File: config.mk
export PLATFORM = ihp-sg13g2
export DESIGN_NAME = mem_request_arbiter
export DESIGN_NICKNAME = d
export VERILOG_FILES = /design/src/rtl/mem_arb_pkg.sv /design/src/rtl/arb_priority_picker.sv /design/src/rtl/mem_request_arbiter.sv
export SDC_FILE = /design/constraint.sdc
export NUM_CORES = 1
export LEC_CHECK = 0
export BUFFER_PORTS_ARGS = -buffer_cell sg13g2_buf_1
export CORE_MARGIN = 20
export CORE_UTILIZATION = 41
export CTS_CLUSTER_DIAMETER = 100
export CTS_CLUSTER_SIZE = 8
export DETAILED_ROUTE_END_ITERATION = 16
export HOLD_SLACK_MARGIN = 0.08
export PLACE_DENSITY_LB_ADDON = 0.25
export SYNTH_ARGS = -nofsm -noshare
export SYNTH_HDL_FRONTEND = slang
export SYNTH_HIERARCHICAL = 1
export SYNTH_SLANG_ARGS = --single-unit
File: constraint.sdc
create_clock -name CLK -period 2.3 [get_ports CLK]
set_input_delay 0.46 -clock CLK [delete_from_list [all_inputs] [get_ports CLK]]
set_output_delay 0.46 -clock CLK [all_outputs]
set_load 0.02 [all_outputs]
File: src/rtl/mem_arb_pkg.sv
// Shared state encoding, arbitration-mode constants and sizing helpers
// for the memory request arbiter.
package mem_arb_pkg;

    typedef enum logic [1:0] {
        ST_IDLE = 2'd0,
        ST_BUSY = 2'd1,
        ST_RESP = 2'd2
    } arb_state_e;

    localparam int unsigned MODE_FIXED = 0;
    localparam int unsigned MODE_RR    = 1;

    localparam int unsigned MASK_W  = 2;
    localparam int unsigned CNT_W   = 4;
    localparam int unsigned CNT_MAX = 15;

    // Index width for a channel count, never below one bit.
    function automatic int unsigned idx_width(input int unsigned n);
        return (n > 1) ? $clog2(n) : 1;
    endfunction

endpackage

File: src/rtl/arb_priority_picker.sv
// Winner selection: round-robin rotate-and-encode, or fixed priority with
// starvation override.
module arb_priority_picker
    import mem_arb_pkg::*;
#(
    parameter int unsigned N_CHANNELS = 2,
    parameter int unsigned MODE       = MODE_RR,
    localparam int unsigned IDX_W     = idx_width(N_CHANNELS)
) (
    input  logic [N_CHANNELS-1:0] req,
    input  logic [N_CHANNELS-1:0] starve,
    input  logic [IDX_W-1:0]      last_grant,
    output logic                  grant_valid_c,
    output logic [IDX_W-1:0]      grant_idx_c
);

    logic [2*N_CHANNELS-1:0] doubled;
    logic [N_CHANNELS-1:0]   cand;
    logic [IDX_W-1:0]        start;
    logic [IDX_W-1:0]        enc;
    logic [IDX_W:0]          sum;

    // Rotate so the search origin lands at bit 0, encode lowest set bit,
    // then undo the rotation modulo the channel count.
    always_comb begin
        doubled = {req, req};
        start   = '0;
        cand    = '0;
        enc     = '0;
        sum     = '0;
        if (MODE == MODE_RR) begin
            start = (last_grant >= IDX_W'(N_CHANNELS - 1)) ? '0 : last_grant + IDX_W'(1);
            cand  = N_CHANNELS'(doubled >> start);
        end else begin
            cand = (|starve) ? starve : req;
        end
        for (int i = N_CHANNELS - 1; i >= 0; i--) begin
            if (cand[i]) enc = IDX_W'(i);
        end
        sum = {1'b0, start} + {1'b0, enc};
        if (sum >= (IDX_W + 1)'(N_CHANNELS)) sum = sum - (IDX_W + 1)'(N_CHANNELS);
        grant_idx_c   = IDX_W'(sum);
        grant_valid_c = |req;
    end

endmodule

File: src/rtl/mem_request_arbiter.sv
// Multi-channel memory request arbiter: one access in flight at a time,
// IDLE -> BUSY (bus held until ready) -> RESP (one-cycle done pulse).
module mem_request_arbiter
    import mem_arb_pkg::*;
#(
    parameter int unsigned N_CHANNELS   = 2,
    parameter int unsigned ADDRESS_BITS = 16,
    parameter int unsigned BITS         = 16,
    parameter int unsigned MODE         = MODE_RR,
    parameter int unsigned STARVE_LIMIT = 4
) (
    input  logic                           CLK,
    input  logic                           RSTb,
    input  logic [N_CHANNELS-1:0]          ch_valid,
    input  logic [N_CHANNELS-1:0]          ch_wr,
    input  logic [N_CHANNELS*ADDRESS_BITS-1:0] ch_address,
    input  logic [N_CHANNELS*BITS-1:0]     ch_data,
    input  logic [N_CHANNELS*MASK_W-1:0]   ch_wr_mask,
    output logic [N_CHANNELS-1:0]          ch_done,
    output logic [BITS-1:0]                ch_rdata,
    input  logic                           hold,
    output logic [ADDRESS_BITS-1:0]        memory_address,
    output logic [BITS-1:0]                memory_out,
    output logic                           memory_wr,
    output logic [MASK_W-1:0]              memory_wr_mask,
    output logic                           memory_valid,
    input  logic [BITS-1:0]                memory_in,
    input  logic                           memory_ready
);

    localparam int unsigned IDX_W = idx_width(N_CHANNELS);

    arb_state_e state_q, state_d;
    logic       grant_c;
    logic       pick_valid_c;
    logic [IDX_W-1:0] pick_idx_c;
    logic [IDX_W-1:0] win_idx_q;
    logic [IDX_W-1:0] last_grant_q;
    logic [N_CHANNELS-1:0][CNT_W-1:0] loss_q;
    logic [N_CHANNELS-1:0] starve_c;

    logic [ADDRESS_BITS-1:0] addr_arr [N_CHANNELS];
    logic [BITS-1:0]         data_arr [N_CHANNELS];
    logic [MASK_W-1:0]       mask_arr [N_CHANNELS];

    // Unpack channel slices and flag channels that have lost too often.
    always_comb begin
        for (int i = 0; i < N_CHANNELS; i++) begin
            addr_arr[i] = ch_address[i*ADDRESS_BITS +: ADDRESS_BITS];
            data_arr[i] = ch_data[i*BITS +: BITS];
            mask_arr[i] = ch_wr_mask[i*MASK_W +: MASK_W];
            starve_c[i] = ch_valid[i] && (loss_q[i] >= CNT_W'(STARVE_LIMIT));
        end
    end

    arb_priority_picker #(
        .N_CHANNELS (N_CHANNELS),
        .MODE       (MODE)
    ) u_picker (
        .req           (ch_valid),
        .starve        (starve_c),
        .last_grant    (last_grant_q),
        .grant_valid_c (pick_valid_c),
        .grant_idx_c   (pick_idx_c)
    );

    always_ff @(posedge CLK or negedge RSTb) begin
        if (!RSTb) state_q <= ST_IDLE;
        else       state_q <= state_d;
    end

    always_comb begin
        state_d = state_q;
        grant_c = 1'b0;
        case (state_q)
            ST_IDLE: begin
                if (!hold && pick_valid_c) begin
                    grant_c = 1'b1;
                    state_d = ST_BUSY;
                end
            end
            ST_BUSY: if (memory_ready) state_d = ST_RESP;
            ST_RESP: state_d = ST_IDLE;
            default: state_d = ST_IDLE;
        endcase
    end

    // Grant capture, bus registers, completion pulse and loss bookkeeping.
    always_ff @(posedge CLK or negedge RSTb) begin
        if (!RSTb) begin
            win_idx_q      <= '0;
            last_grant_q   <= IDX_W'(N_CHANNELS - 1);
            loss_q         <= '0;
            memory_valid   <= 1'b0;
            memory_wr      <= 1'b0;
            memory_wr_mask <= '0;
            memory_address <= '0;
            memory_out     <= '0;
            ch_done        <= '0;
            ch_rdata       <= '0;
        end else begin
            ch_done <= '0;
            if (grant_c) begin
                win_idx_q      <= pick_idx_c;
                last_grant_q   <= pick_idx_c;
                memory_valid   <= 1'b1;
                memory_address <= addr_arr[pick_idx_c];
                memory_out     <= data_arr[pick_idx_c];
                memory_wr      <= ch_wr[pick_idx_c];
                memory_wr_mask <= mask_arr[pick_idx_c];
                for (int i = 0; i < N_CHANNELS; i++) begin
                    if (IDX_W'(i) == pick_idx_c)
                        loss_q[i] <= '0;
                    else if (ch_valid[i] && (loss_q[i] != CNT_W'(CNT_MAX)))
                        loss_q[i] <= loss_q[i] + CNT_W'(1);
                end
            end
            if ((state_q == ST_BUSY) && memory_ready) begin
                memory_valid       <= 1'b0;
                ch_done[win_idx_q] <= 1'b1;
                if (!memory_wr) ch_rdata <= memory_in;
            end
        end
    end

endmodule

### After elaboration in Yosys (flattened, before gate mapping)

Cells that the tools add are included.

| word-level totals | value |
|---|---|
| flip-flop bits (word level) | 58 |
| input port bits | 92 |
| output and inout bits | 54 |

| operators by class | value |
|---|---|
| add/subtract/negate cells | 3 |
| magnitude comparators | 6 |
| equality and inequality tests | 3 |
| shift-type cells | 1 |
| mux-type cells | 25 |
| bitwise logic cells | 2 |
| reductions and logical operators | 9 |

Operator list:

| kind | number |
|---|---|
| 16-bit 2-to-1 mux | 6 |
| 2-bit 2-to-1 mux | 6 |
| 1-bit 2-to-1 mux | 11 |
| 2-bit greater-or-equal comparator, second input constant | 2 |
| 1-bit by 2-bit < comparator with 1-bit output, second input constant | 2 |
| 2-bit != test, second input constant | 2 |
| 2-bit case mux with 2 select lines | 1 |
| 2-bit AND reduction | 2 |
| 4-bit by 1-bit right shift with 2-bit output | 1 |
| 1-bit logical AND | 3 |
| 1-bit by 1-bit adder with 2-bit output | 1 |
| 2-bit by 1-bit equality test with 1-bit output, second input constant | 1 |
| 1-bit greater-or-equal comparator, second input constant | 2 |
| 2-bit zero test | 1 |
| 1-bit inverter with 2-bit output | 1 |
| 2-bit nonzero test | 1 |
| 2-bit OR reduction | 1 |
| 1-bit adder, second input constant | 1 |
| 1-bit demux with 1-bit select | 1 |
| 1-bit zero test | 1 |
| 1-bit inverter | 1 |
| 1-bit subtractor, second input constant | 1 |

### Depth between registers and ports, before layout

Gate-level depths: netlist of the first run.

| logic depth | value |
|---|---|
| depth after elaboration | 12 |
| gate-level depth with buffers | 9 |
| depth with buffers taken out | 6 |

### Modules after synthesis

Netlist of the first run, hierarchy kept.

By module, submodules not included:

| module | instances | cells each | area an instance (um^2) | sequential area each (um^2) |
|---|---|---|---|---|
| mem_request_arbiter | 1 | 300 | 5430.4 | 3233.3 |
| arb_priority_picker | 1 | 5 | 49.0 | 0.0 |

### Least setup slack after synthesis of the first run

No wires, ideal clock.

| timing | value |
|---|---|
| kind | input to register |
| from | input port ch_valid[0] |
| to | register, netlist name loss_q[3] |
| library setup time | 138 ps |
| arrival | 1110 ps |
| data required time | 2162 ps |
| path slack | 1052 ps |
| stages on the path | 7 |
| path buffers | 3 |
| cell sequence | or2_1 > a21oi_2 > buf_2 > inv_1 > buf_2 > buf_2 > a221oi_1 |

RTL lines:

| element | RTL line | source |
|---|---|---|
| from (decl) | mem_request_arbiter.sv:14 | `input logic [N_CHANNELS-1:0] ch_valid,` |

### Worst setup path in the final report of the first run

| timing | value |
|---|---|
| from | input port ch_valid[0] |
| to | register memory_out[5] |

RTL lines:

| element | RTL line | source |
|---|---|---|
| 2-bit OR reduction | arb_priority_picker.sv:43 | `grant_valid_c = \|req;` |
| net pick_valid_c | mem_request_arbiter.sv:35 | `logic pick_valid_c;` |
| 1-bit logical AND | mem_request_arbiter.sv:77 | `if (!hold && pick_valid_c) begin` |
| 1-bit 2-to-1 mux | mem_request_arbiter.sv:77 |  |
| 1-bit 2-to-1 mux | mem_request_arbiter.sv:75 | `case (state_q)` |
| to (signal assigned) | mem_request_arbiter.sv:108 | `memory_out <= data_arr[pick_idx_c];` |
| to (decl) | mem_request_arbiter.sv:23 | `output logic [BITS-1:0] memory_out,` |

The timed path passes the listed nets, and every way through them passes these cells. The select of a mux whose other input is x is not followed.
A chain may end at the register's enable or synchronous reset.

==> results.py, run 1 <==
metrics = {
    "global_routing": {
        "gr_util_all_layers_pct": 7.196,
        "use_metal3_pct": 10.64,
        "grt_use_metal4_pct": 0,
        "largest_net_degree_at_the_start_of_global_routing": 17,
        "antenna_found_initial": 0,
        "grt_first_pass_wirelength_mm": 16.96,
        "globalRoute.totalOverflow": 0,
        "gr-usage-metal2_pct": 19.22,
        "grt.busiest_layer": "Metal2",
        "number_of_global_route_vias_before_repair": 2476,
    },
    "timing": {
        "final-hold-violation-count": 0,
        "max_clock_freq_mhz": 781.8,
        "rsz0062_at_grt": "no",
        "worst_slew_pin_slew_ns": 0.2370,
        "setup_total_negative_slack_ns": 0,
        "fin_ws_ns": 1.021,
        "drv_fanout": 1,
        "final_slew_viol_count": 0,
        "setup_violations": 0,
        "fin_worst_skew_ns": 0.003362,
        "max-slew-margin-rel_pct": 90.55,
        "finalCritPeriodShare_pct": 55.61,
        "finalWorstPathRequiredPeriod_ns": 1.279,
    },
    "power": {
        "maximum_vdd_drop_v": 0.005654,
        "p_leak_nw": 322.5,
        "report.power.total_mw": 3.876,
        "power.density_mw_per_mm2": 616.5,
    },
    "floorplanning": {
        "io-pin-count": 146,
        "num_rows": 27,
        "starting_density_of_the_core_pct": 43.28,
        "dieArea_mm2": 0.02172,
        "number_of_tap_cells_inserted": 0,
        "die_height_um": 147.4,
        "die_x_um": 147.4,
        "design.core.area_mm2": 0.01092,
    },
    "placement": {
        "buffer_ports.inserted": 145,
        "dp_worst_setup_slack_ns": 0.6855,
        "placed_area_mm2": 0.005862,
        "place_congestion": 0.5667,
        "dp_hpwl_mm": 9.434,
    },
    "detailed_routing": {
        "drt_first_iter_violations": 73,
        "detail_route.vias_per_cell": 5.082,
        "vias": 2231,
        "antenna_left": 0,
        "wire_per_inst_um": 25.83,
        "drt_pre_antenna_iters": 4,
        "post-route-drc-count": 0,
        "wirelength_mm": 11.34,
    },
    "min_path": {
        "hold_start": "win_idx_q",
        "hold_path_depth": 1,
        "min-delay-path-class": "flop to flop",
        "holdPathEnd": "ch_done[0]",
    },
    "clocking": {
        "cts_hold_repair.buffers": 0,
        "cts_made_buffers": 17,
        "tritoncts": "built",
        "clockBufferDepth": 2,
        "cts_resized": 0,
        "cts_root_buffer": "sg13g2_buf_4",
        "clkSlewWorstSetupHoldPaths_ns": 0.03,
        "postcts_setup_bufs": 0,
        "cts.sinks": 58,
        "htreeDepth": 4,
        "clock_latency_ns": 0.32,
    },
    "worst_setup_path": {
        "critical_path.reg2reg.endpoint": "memory_address[8]",
        "arrival_worst_endpoint_ns": 1.48,
        "ff2ff_setup_slack_ns": 1.08,
        "regToRegStartpoint": "last_grant_q",
        "critPathMaxFanout": 7,
        "critPathRequiredTime_ns": 2.50,
        "rr_worst_depth": 8,
        "startpoint_type": "primary input",
        "criticalPathCategory": "primary input to flop",
        "worst_setup_path_end_kind": "flop",
    },
    "final_layout": {
        "syn_to_final_growth_pct": 32.96,
        "antenna_diode_count": 0,
        "final_net_count": 527,
        "finalInstanceArea_mm2": 0.006287,
        "final_layout_size_suffix_gt1_share_pct": 5.239,
        "number_of_fill_cells": 616,
    },
    "status": {
        "status": "finished with violations",
        "violations": "max-fanout violations",
    },
    "yosys": {
        "mappedNetlistNets": 348,
        "synth_area_mm2": 0.004728,
        "syn-mean-instance-area_um2": 18.47,
        "yosysWarningCount": 4,
        "syn-instance-count": 256,
    },
    "run": {
        "max_cap_violations": 0,
    },
}
## metrics by stage
stage	util, %	hold slack, ns	std cells
2_1_floorplan	-	0.2418	256
3_3_place_gp	53.66	0.2619	416
3_5_place_dp	53.66	0.2594	416
4_1_cts	57.55	0.2630	439
5_1_grt	57.55	0.2723	439
6_report	57.55	0.2603	439
## how the worst max path moves through the flow
stage / startpoint / endpoint / cells past startpoint
CTS: ch_valid[0] / memory_out[5] / 9
floorplan: ch_valid[0] / memory_address[15] / 8
finish: ch_valid[0] / memory_out[5] / 9
global placement: ch_valid[1] / memory_out[7] / 9
global route: ch_valid[0] / memory_address[12] / 9
detailed placement: ch_valid[0] / memory_out[5] / 9
## power breakdown
group	total [mW]	switching, mW	internal (mW)
combinational	0.993	0.609	0.384
sequential	2.07	0.134	1.93
clock	0.818	0.288	0.530
total	3.88	1.03	2.85
## flip-flops by register name, indices dropped and copies added, names as in the netlist
register	flops
ch_done	2
ch_rdata	16
last_grant_q	1
memory_address	16
memory_out	16
memory_valid	1
memory_wr	1
memory_wr_mask	2
state_q	2
win_idx_q	1
## worst max-delay path, cell delays in order
cell and delay, ns:
sg13g2_buf_1 0.07, sg13g2_or2_2 0.09, sg13g2_inv_1 0.04, sg13g2_nor4_1 0.18, sg13g2_buf_1 0.22, sg13g2_buf_1 0.15
sg13g2_buf_1 0.15, sg13g2_nor2_1 0.06, sg13g2_a21oi_1 0.07
## metal layers
layer	vias up	part of all wire, %	wire length, µm
Metal1	1267	-	-
Metal2	938	59	6667
Metal3	26	41	4595
Metal4	0	0.70	79
Metal5	-	0	0
## cells in the final DEF (no fill, tap or decap), drive strengths merged
cell type and count:
a21oi 72, or2 2, nand2b 1, a21o 1, nand2 2, nor4 1, inv 11, mux2 17
nor2 38, nor2b 1, dfrbpq 58, and2 37, buf 197, or4 1
## cell type report
type	instances	area [µm²]	area share [%]
inverter	5	27.22	0.4329
multi-input combinational	173	1680	26.72
clock buffer	17	391.9	6.234
sequential	58	2841	45.19
clock inverter	6	32.66	0.5195
timing repair buffer	180	1314	20.89
Note: power is estimated with default switching activity, not from simulation.
==> inputs of run 2 (changes only) <==
--- a/config.mk
+++ b/config.mk
@@ -5,6 +5,7 @@
 export SDC_FILE = /design/constraint.sdc
 export NUM_CORES = 1
 export LEC_CHECK = 0
+export ABC_AREA = 1
 export BUFFER_PORTS_ARGS = -buffer_cell sg13g2_buf_1
 export CORE_MARGIN = 20
 export CORE_UTILIZATION = 41
==> constraint.sdc (replaced) <==
create_clock -name CLK -period 1.2 [get_ports CLK]
set_input_delay 0.24 -clock CLK [delete_from_list [all_inputs] [get_ports CLK]]
set_output_delay 0.24 -clock CLK [all_outputs]
set_load 0.02 [all_outputs]
==> run 2 against run 1 <==
- the flow still finishes with violations (max-fanout violations)
- hold slack worse by 0.17 ns
- critical endpoint is now memory_address[15]
- clock-buffer cell count stayed put
- global-route usage rose by 0.41 points
- critical path depth is the same
- first-iteration DRC count rose by 12%
==> results.py, run 2 <==
metrics = {
    "final_layout": {
        "finalInstanceArea_mm2": 0.006588,
        "final_layout_size_suffix_gt1_share_pct": 8.316,
        "finalCoreUtilization_pct": 60.04,
        "post_layout_nonfiller_instances": 493,
        "most_common_cell_after_layout_fill_and_taps_aside": "sg13g2_buf_1",
        "antenna_diode_count": 0,
        "number_of_fill_cells": 625,
        "reg.largest.list": "ch_rdata: 16 flops, memory_address: 16 flops, memory_out: 16 flops",
        "most_frequent_cells_in_the_layout": "sg13g2_buf_1, sg13g2_nand2_1, sg13g2_dfrbpq_1, sg13g2_nand3_1, sg13g2_inv_1",
        "final_net_count": 581,
        "syn_to_final_growth_pct": 37.43,
    },
    "global_routing": {
        "globalRoute.totalOverflow": 0,
        "antenna_found_initial": 0,
        "gr_util_all_layers_pct": 7.602,
        "largest_net_degree_at_the_start_of_global_routing": 17,
        "grt_first_pass_wirelength_mm": 17.89,
        "number_of_global_route_vias_before_repair": 2646,
    },
    "worst_setup_path": {
        "critPathRequiredTime_ns": 1.41,
        "crit_top_cell": "sg13g2_inv_1",
        "timing.critical_path.slowest_stage_cell": "sg13g2_dfrbpq_1",
        "criticalPathCategory": "flop to flop",
        "timing.critical_path.slowest_cell_delay_ns": 0.18,
        "startpoint_type": "flop",
        "cp.buffers_inverters": 4,
        "critPathMaxFanout": 8,
        "arrival_worst_endpoint_ns": 1.23,
        "crit_family": "simple AND/OR/NAND/NOR gates",
        "worst_setup_path_end_kind": "flop",
        "timing.critical_path.cells": "inv_1, nand2b_1, nand2_2, inv_1, nor2_2, buf_8, buf_1, nand2_1, nand3_1",
    },
    "clocking": {
        "htreeDepth": 4,
        "postcts_setup_bufs": 0,
        "cts.sinks": 58,
        "cts_root_buffer": "sg13g2_buf_4",
        "clock_latency_ns": 0.32,
        "tritoncts": "built",
        "clkSlewWorstSetupHoldPaths_ns": 0.03,
        "cts_made_buffers": 17,
        "clockBufferDepth": 2,
    },
    "power": {
        "p_leak_nw": 312.1,
        "power.density_mw_per_mm2": 1125,
        "maximum_vdd_drop_v": 0.02144,
    },
    "yosys": {
        "mappedNetlistNets": 381,
        "syn-instance-count": 289,
        "synth_area_mm2": 0.004794,
        "yosysWarningCount": 4,
        "syn-mean-instance-area_um2": 16.59,
    },
    "timing": {
        "timing.hold.ws_ns": 0.09136,
        "final_slew_viol_count": 0,
        "setup_violations": 0,
        "finalWorstPathRequiredPeriod_ns": 1.029,
        "drv_fanout": 1,
        "fin_worst_skew_ns": 0.002969,
        "worst_slew_pin_slew_ns": 0.2281,
        "final-hold-violation-count": 0,
        "rsz0062_at_grt": "no",
        "max_clock_freq_mhz": 972.1,
        "finalCritPeriodShare_pct": 85.73,
        "max-slew-margin-rel_pct": 90.90,
    },
    "floorplanning": {
        "io-pin-count": 146,
        "dieArea_mm2": 0.02194,
        "starting_density_of_the_core_pct": 43.68,
        "design.core.area_mm2": 0.01097,
        "die_x_um": 148.1,
        "number_of_tap_cells_inserted": 0,
        "die_height_um": 148.1,
        "num_rows": 27,
    },
    "placement": {
        "place_congestion": 0.5865,
        "dp.cells": 455,
        "placed_area_mm2": 0.005919,
        "buffer_ports.inserted": 145,
        "dp_hpwl_mm": 9.766,
    },
    "detailed_routing": {
        "post-route-drc-count": 0,
        "drt_pre_antenna_iters": 4,
        "drt_first_iter_violations": 82,
        "antenna_left": 0,
        "wire_per_inst_um": 24.23,
        "wirelength_mm": 11.95,
        "detail_route.vias_per_cell": 4.895,
        "vias": 2413,
    },
    "status": {
        "violations": "max-fanout violations",
        "status": "finished with violations",
    },
    "min_path": {
        "min-delay-path-class": "primary input to flop",
    },
    "run": {
        "max_cap_violations": 0,
    },
}
==> run 2: metal layers <==
metal / up-vias / wire length, µm / GRT usage, %
Metal4: 0 / 109 / 0
Metal1: 1351 / - / -
Metal2: 1039 / 6448 / 19.27
Metal5: - / 0 / 0
Metal3: 23 / 5389 / 12.02
==> run 2: area by class of cell <==
type	instances	area [µm²]	share of cell area, %
clock inverter	6	32.66	0.4957
clock buffer	17	391.9	5.949
timing repair buffer	197	1655	25.12
sequential	58	2841	43.13
inverter	25	141.5	2.148
multi-input combinational	190	1526	23.16
==> run 2: per-stage QoR <==
stage | total power, mW | TNS [ns] | worst slack [ns]
floorplan | 5.104 | 0 | 0.3183
global placement | 5.815 | 0 | 0.03461
detailed placement | 5.870 | -0.02118 | -0.01166
CTS | 7.485 | 0 | 0.1530
global route | 7.783 | 0 | 0.01542
finish | 7.410 | 0 | 0.1713
==> run 2: final timing paths <==
path	from	to	slack, ns	cells after the start
worst max-delay path	last_grant_q	memory_address[15]	0.17	9
worst min-delay path	memory_in[9]	ch_rdata[9]	0.09	3
worst max register to register	last_grant_q	memory_address[15]	0.17	9
worst min register to register	win_idx_q	ch_done[0]	0.25	1
max in group asynchronous	RSTb	memory_out[15]	0.67	3
min in group asynchronous	RSTb	memory_out[7]	0.14	1
==> run 2: tightest hold or removal path, stage by stage <==
cell and delay (ns):
sg13g2_buf_1 0.05, sg13g2_inv_1 0.03, sg13g2_o21ai_1 0.06
==> run 2: timing repair <==
item / in CTS / in global routing
hold buffers: 12 / 3
endpoints found under the hold margin: 12 / 3
resized for setup: 0 / 0
==> run 2: where the power goes <==
group          switching (mW)  total (mW)  internal [mW]
combinational            1.13        1.81          0.675
sequential              0.268        4.03           3.76
clock                   0.557        1.57           1.02
==> inputs of run 3 (changes only) <==
--- a/config.mk
+++ b/config.mk
@@ -13,6 +13,7 @@
 export CTS_CLUSTER_SIZE = 8
 export DETAILED_ROUTE_END_ITERATION = 16
 export HOLD_SLACK_MARGIN = 0.08
+export MAX_ROUTING_LAYER = Metal4
 export PLACE_DENSITY_LB_ADDON = 0.25
 export SYNTH_ARGS = -nofsm -noshare
 export SYNTH_HDL_FRONTEND = slang
==> constraint.sdc (replaced) <==
create_clock -name CLK -period 1.03 [get_ports CLK]
set_input_delay 0.206 -clock CLK [delete_from_list [all_inputs] [get_ports CLK]]
set_output_delay 0.206 -clock CLK [all_outputs]
set_load 0.02 [all_outputs]
==> run 3 against run 2 <==
- the run still ends with max-fanout violations unresolved
- utilization is 12 points higher
- first-iteration DRC count is 43% higher
- sequential share of layout area is 7.0 points lower
- clock skew is 0.00069 ns lower
- critical path depth stayed put
- largest power group unchanged
==> results.py, run 3 (synthesized netlist as in run 2, its figures left out) <==
metrics = {
    "worst_setup_path": {
        "crit_top_cell": "sg13g2_inv_1",
        "timing.critical_path.cells": "inv_1, nand2b_1, nand2_2, inv_1, nor2_2, buf_4, buf_8, nand2_1, nand3_1",
        "critPathRequiredTime_ns": 1.24,
        "timing.critical_path.slowest_stage_cell": "sg13g2_dfrbpq_1",
        "cp_num_cells": 9,
        "critPathMaxFanout": 8,
        "crit_path_start": "last_grant_q",
        "worst_setup_path_end_kind": "flop",
        "rr_worst_depth": 9,
        "timing.critical_path.slowest_cell_delay_ns": 0.17,
        "cp.buffers_inverters": 4,
        "ff2ff_setup_slack_ns": 0.09,
        "worst_setup_path_endpoint": "memory_address[12]",
        "crit_family": "simple AND/OR/NAND/NOR gates",
        "startpoint_type": "flop",
        "criticalPathCategory": "flop to flop",
        "critical_path.reg2reg.endpoint": "memory_address[12]",
        "regToRegStartpoint": "last_grant_q",
        "arrival_worst_endpoint_ns": 1.15,
    },
    "floorplanning": {
        "dieArea_mm2": 0.02194,
        "design.core.area_mm2": 0.01097,
        "number_of_tap_cells_inserted": 0,
        "num_rows": 27,
        "die_x_um": 148.1,
        "die_height_um": 148.1,
        "io-pin-count": 146,
        "starting_density_of_the_core_pct": 43.68,
    },
    "final_layout": {
        "final_layout_size_suffix_gt1_share_pct": 9.821,
        "final_net_count": 648,
        "syn_to_final_growth_pct": 64.04,
        "number_of_fill_cells": 476,
        "post_layout_nonfiller_instances": 560,
        "most_common_cell_after_layout_fill_and_taps_aside": "sg13g2_buf_1",
        "most_frequent_cells_in_the_layout": "sg13g2_buf_1, sg13g2_nand2_1, sg13g2_dlygate4sd3_1, sg13g2_dfrbpq_1, sg13g2_nand3_1",
        "reg.largest.list": "ch_rdata: 16 flops, memory_address: 16 flops, memory_out: 16 flops",
        "antenna_diode_count": 0,
    },
    "placement": {
        "dp.cells": 455,
        "dp_hpwl_mm": 9.516,
        "place_congestion": 0.7420,
        "dp_worst_setup_slack_ns": -0.07053,
        "buffer_ports.inserted": 145,
    },
    "timing": {
        "fin_ws_ns": 0.08906,
        "finalWorstPathRequiredPeriod_ns": 0.9409,
        "max-slew-margin-rel_pct": 92.46,
        "rsz0062_at_grt": "no",
        "final_slew_viol_count": 0,
        "finalCritPeriodShare_pct": 91.35,
        "setup_total_negative_slack_ns": 0,
        "max_clock_freq_mhz": 1063,
        "worst_slew_pin_slew_ns": 0.1891,
        "fin_worst_skew_ns": 0.002279,
        "setup_violations": 0,
        "final-hold-violation-count": 0,
        "drv_fanout": 1,
    },
    "clocking": {
        "htreeDepth": 4,
        "cts_root_buffer": "sg13g2_buf_4",
        "cts_made_buffers": 17,
        "postcts_setup_bufs": 0,
        "tritoncts": "built",
        "clkSlewWorstSetupHoldPaths_ns": 0.03,
        "cts.sinks": 58,
        "clock_latency_ns": 0.33,
        "clockBufferDepth": 2,
    },
    "detailed_routing": {
        "detail_route.vias_per_cell": 4.979,
        "wirelength_mm": 13.76,
        "wire_per_inst_um": 24.58,
        "drt_pre_antenna_iters": 4,
        "drt_first_iter_violations": 117,
        "vias": 2788,
        "antenna_left": 0,
        "post-route-drc-count": 0,
    },
    "power": {
        "maximum_vdd_drop_v": 0.01754,
        "power.density_mw_per_mm2": 1133,
        "p_leak_nw": 273.3,
        "report.power.total_mw": 8.906,
    },
    "global_routing": {
        "globalRoute.totalOverflow": 0,
        "gr_util_all_layers_pct": 12.07,
        "largest_net_degree_at_the_start_of_global_routing": 17,
        "antenna_found_initial": 0,
        "grt_first_pass_wirelength_mm": 20.58,
        "number_of_global_route_vias_before_repair": 2927,
    },
    "min_path": {
        "min-delay-path-class": "primary input to flop",
    },
    "status": {
        "status": "finished with violations",
        "violations": "max-fanout violations",
    },
    "run": {
        "max_cap_violations": 0,
    },
}
run 3: cell count changes in the layout (fill, tap and decap cells not counted):
cell                  previous run  this run
sg13g2_nand2b_1                  4         3
sg13g2_nand2b_2                  0         1
sg13g2_buf_4                     2         6
sg13g2_buf_2                     9        12
sg13g2_buf_16                    0         2
sg13g2_buf_8                    20        24
sg13g2_dlygate4sd3_1            15        82
sg13g2_buf_1                   168       155
run 3: what timing repair did:
item | CTS | global route
hold buffers | 82 | 0
resized for setup | 0 | 1
setup endpoints to repair | 0 | 3
endpoints found under the hold margin | 51 | 0
run 3: layout make-up:
type / instances / area, µm² / share of cell area, %
clock inverters: 6 / 32.66 / 0.4153
clock buffers: 17 / 391.9 / 4.984
flip-flops and latches: 58 / 2841 / 36.13
repair buffers: 264 / 2925 / 37.19
multi-input cells: 190 / 1531 / 19.47
inverters: 25 / 141.5 / 1.800
run 3: stage by stage:
step	instance area, µm²	utilization, %	hold slack [ns]
after global placement	6095	55.54	0.2395
after floorplan	4794	-	0.2310
after global routing	7864	71.66	0.08287
after detailed placement	6095	55.54	0.2442
final	7864	71.66	0.08728
after CTS	7858	71.61	0.08033
run 3: metal layers:
layer / wire length, µm / part of all wire [%] / global-route usage (%)
Metal2: 7849 / 57 / 23.42
Metal3: 5709 / 41 / 12.57
Metal4: 204 / 1.5 / 0.06387
Metal5: 0 / 0 / -
run 3: worst min-delay path by stage:
stage / from / end / slack (ns) / depth (start not counted)
CTS: ch_data[6] / memory_out[6] / 0.08 / 3
floorplan: win_idx_q / ch_done[0] / 0.23 / 1
finish: ch_address[5] / memory_address[5] / 0.09 / 3
global route: ch_address[31] / memory_address[15] / 0.08 / 3
global placement: win_idx_q / ch_done[0] / 0.24 / 1
detailed placement: win_idx_q / ch_done[0] / 0.24 / 1
run 3: report_power, final:
group | internal, mW | switching, mW | total, mW
Sequential | 4.38 | 0.316 | 4.70
Combinational | 0.991 | 1.38 | 2.37
Clock | 1.18 | 0.648 | 1.83
Total | 6.56 | 2.35 | 8.91
run 3: worst min-delay path, cell delays in order:
cell	delay [ns]
sg13g2_buf_1	0.05
sg13g2_nand2_1	0.05
sg13g2_nand3_1	0.04
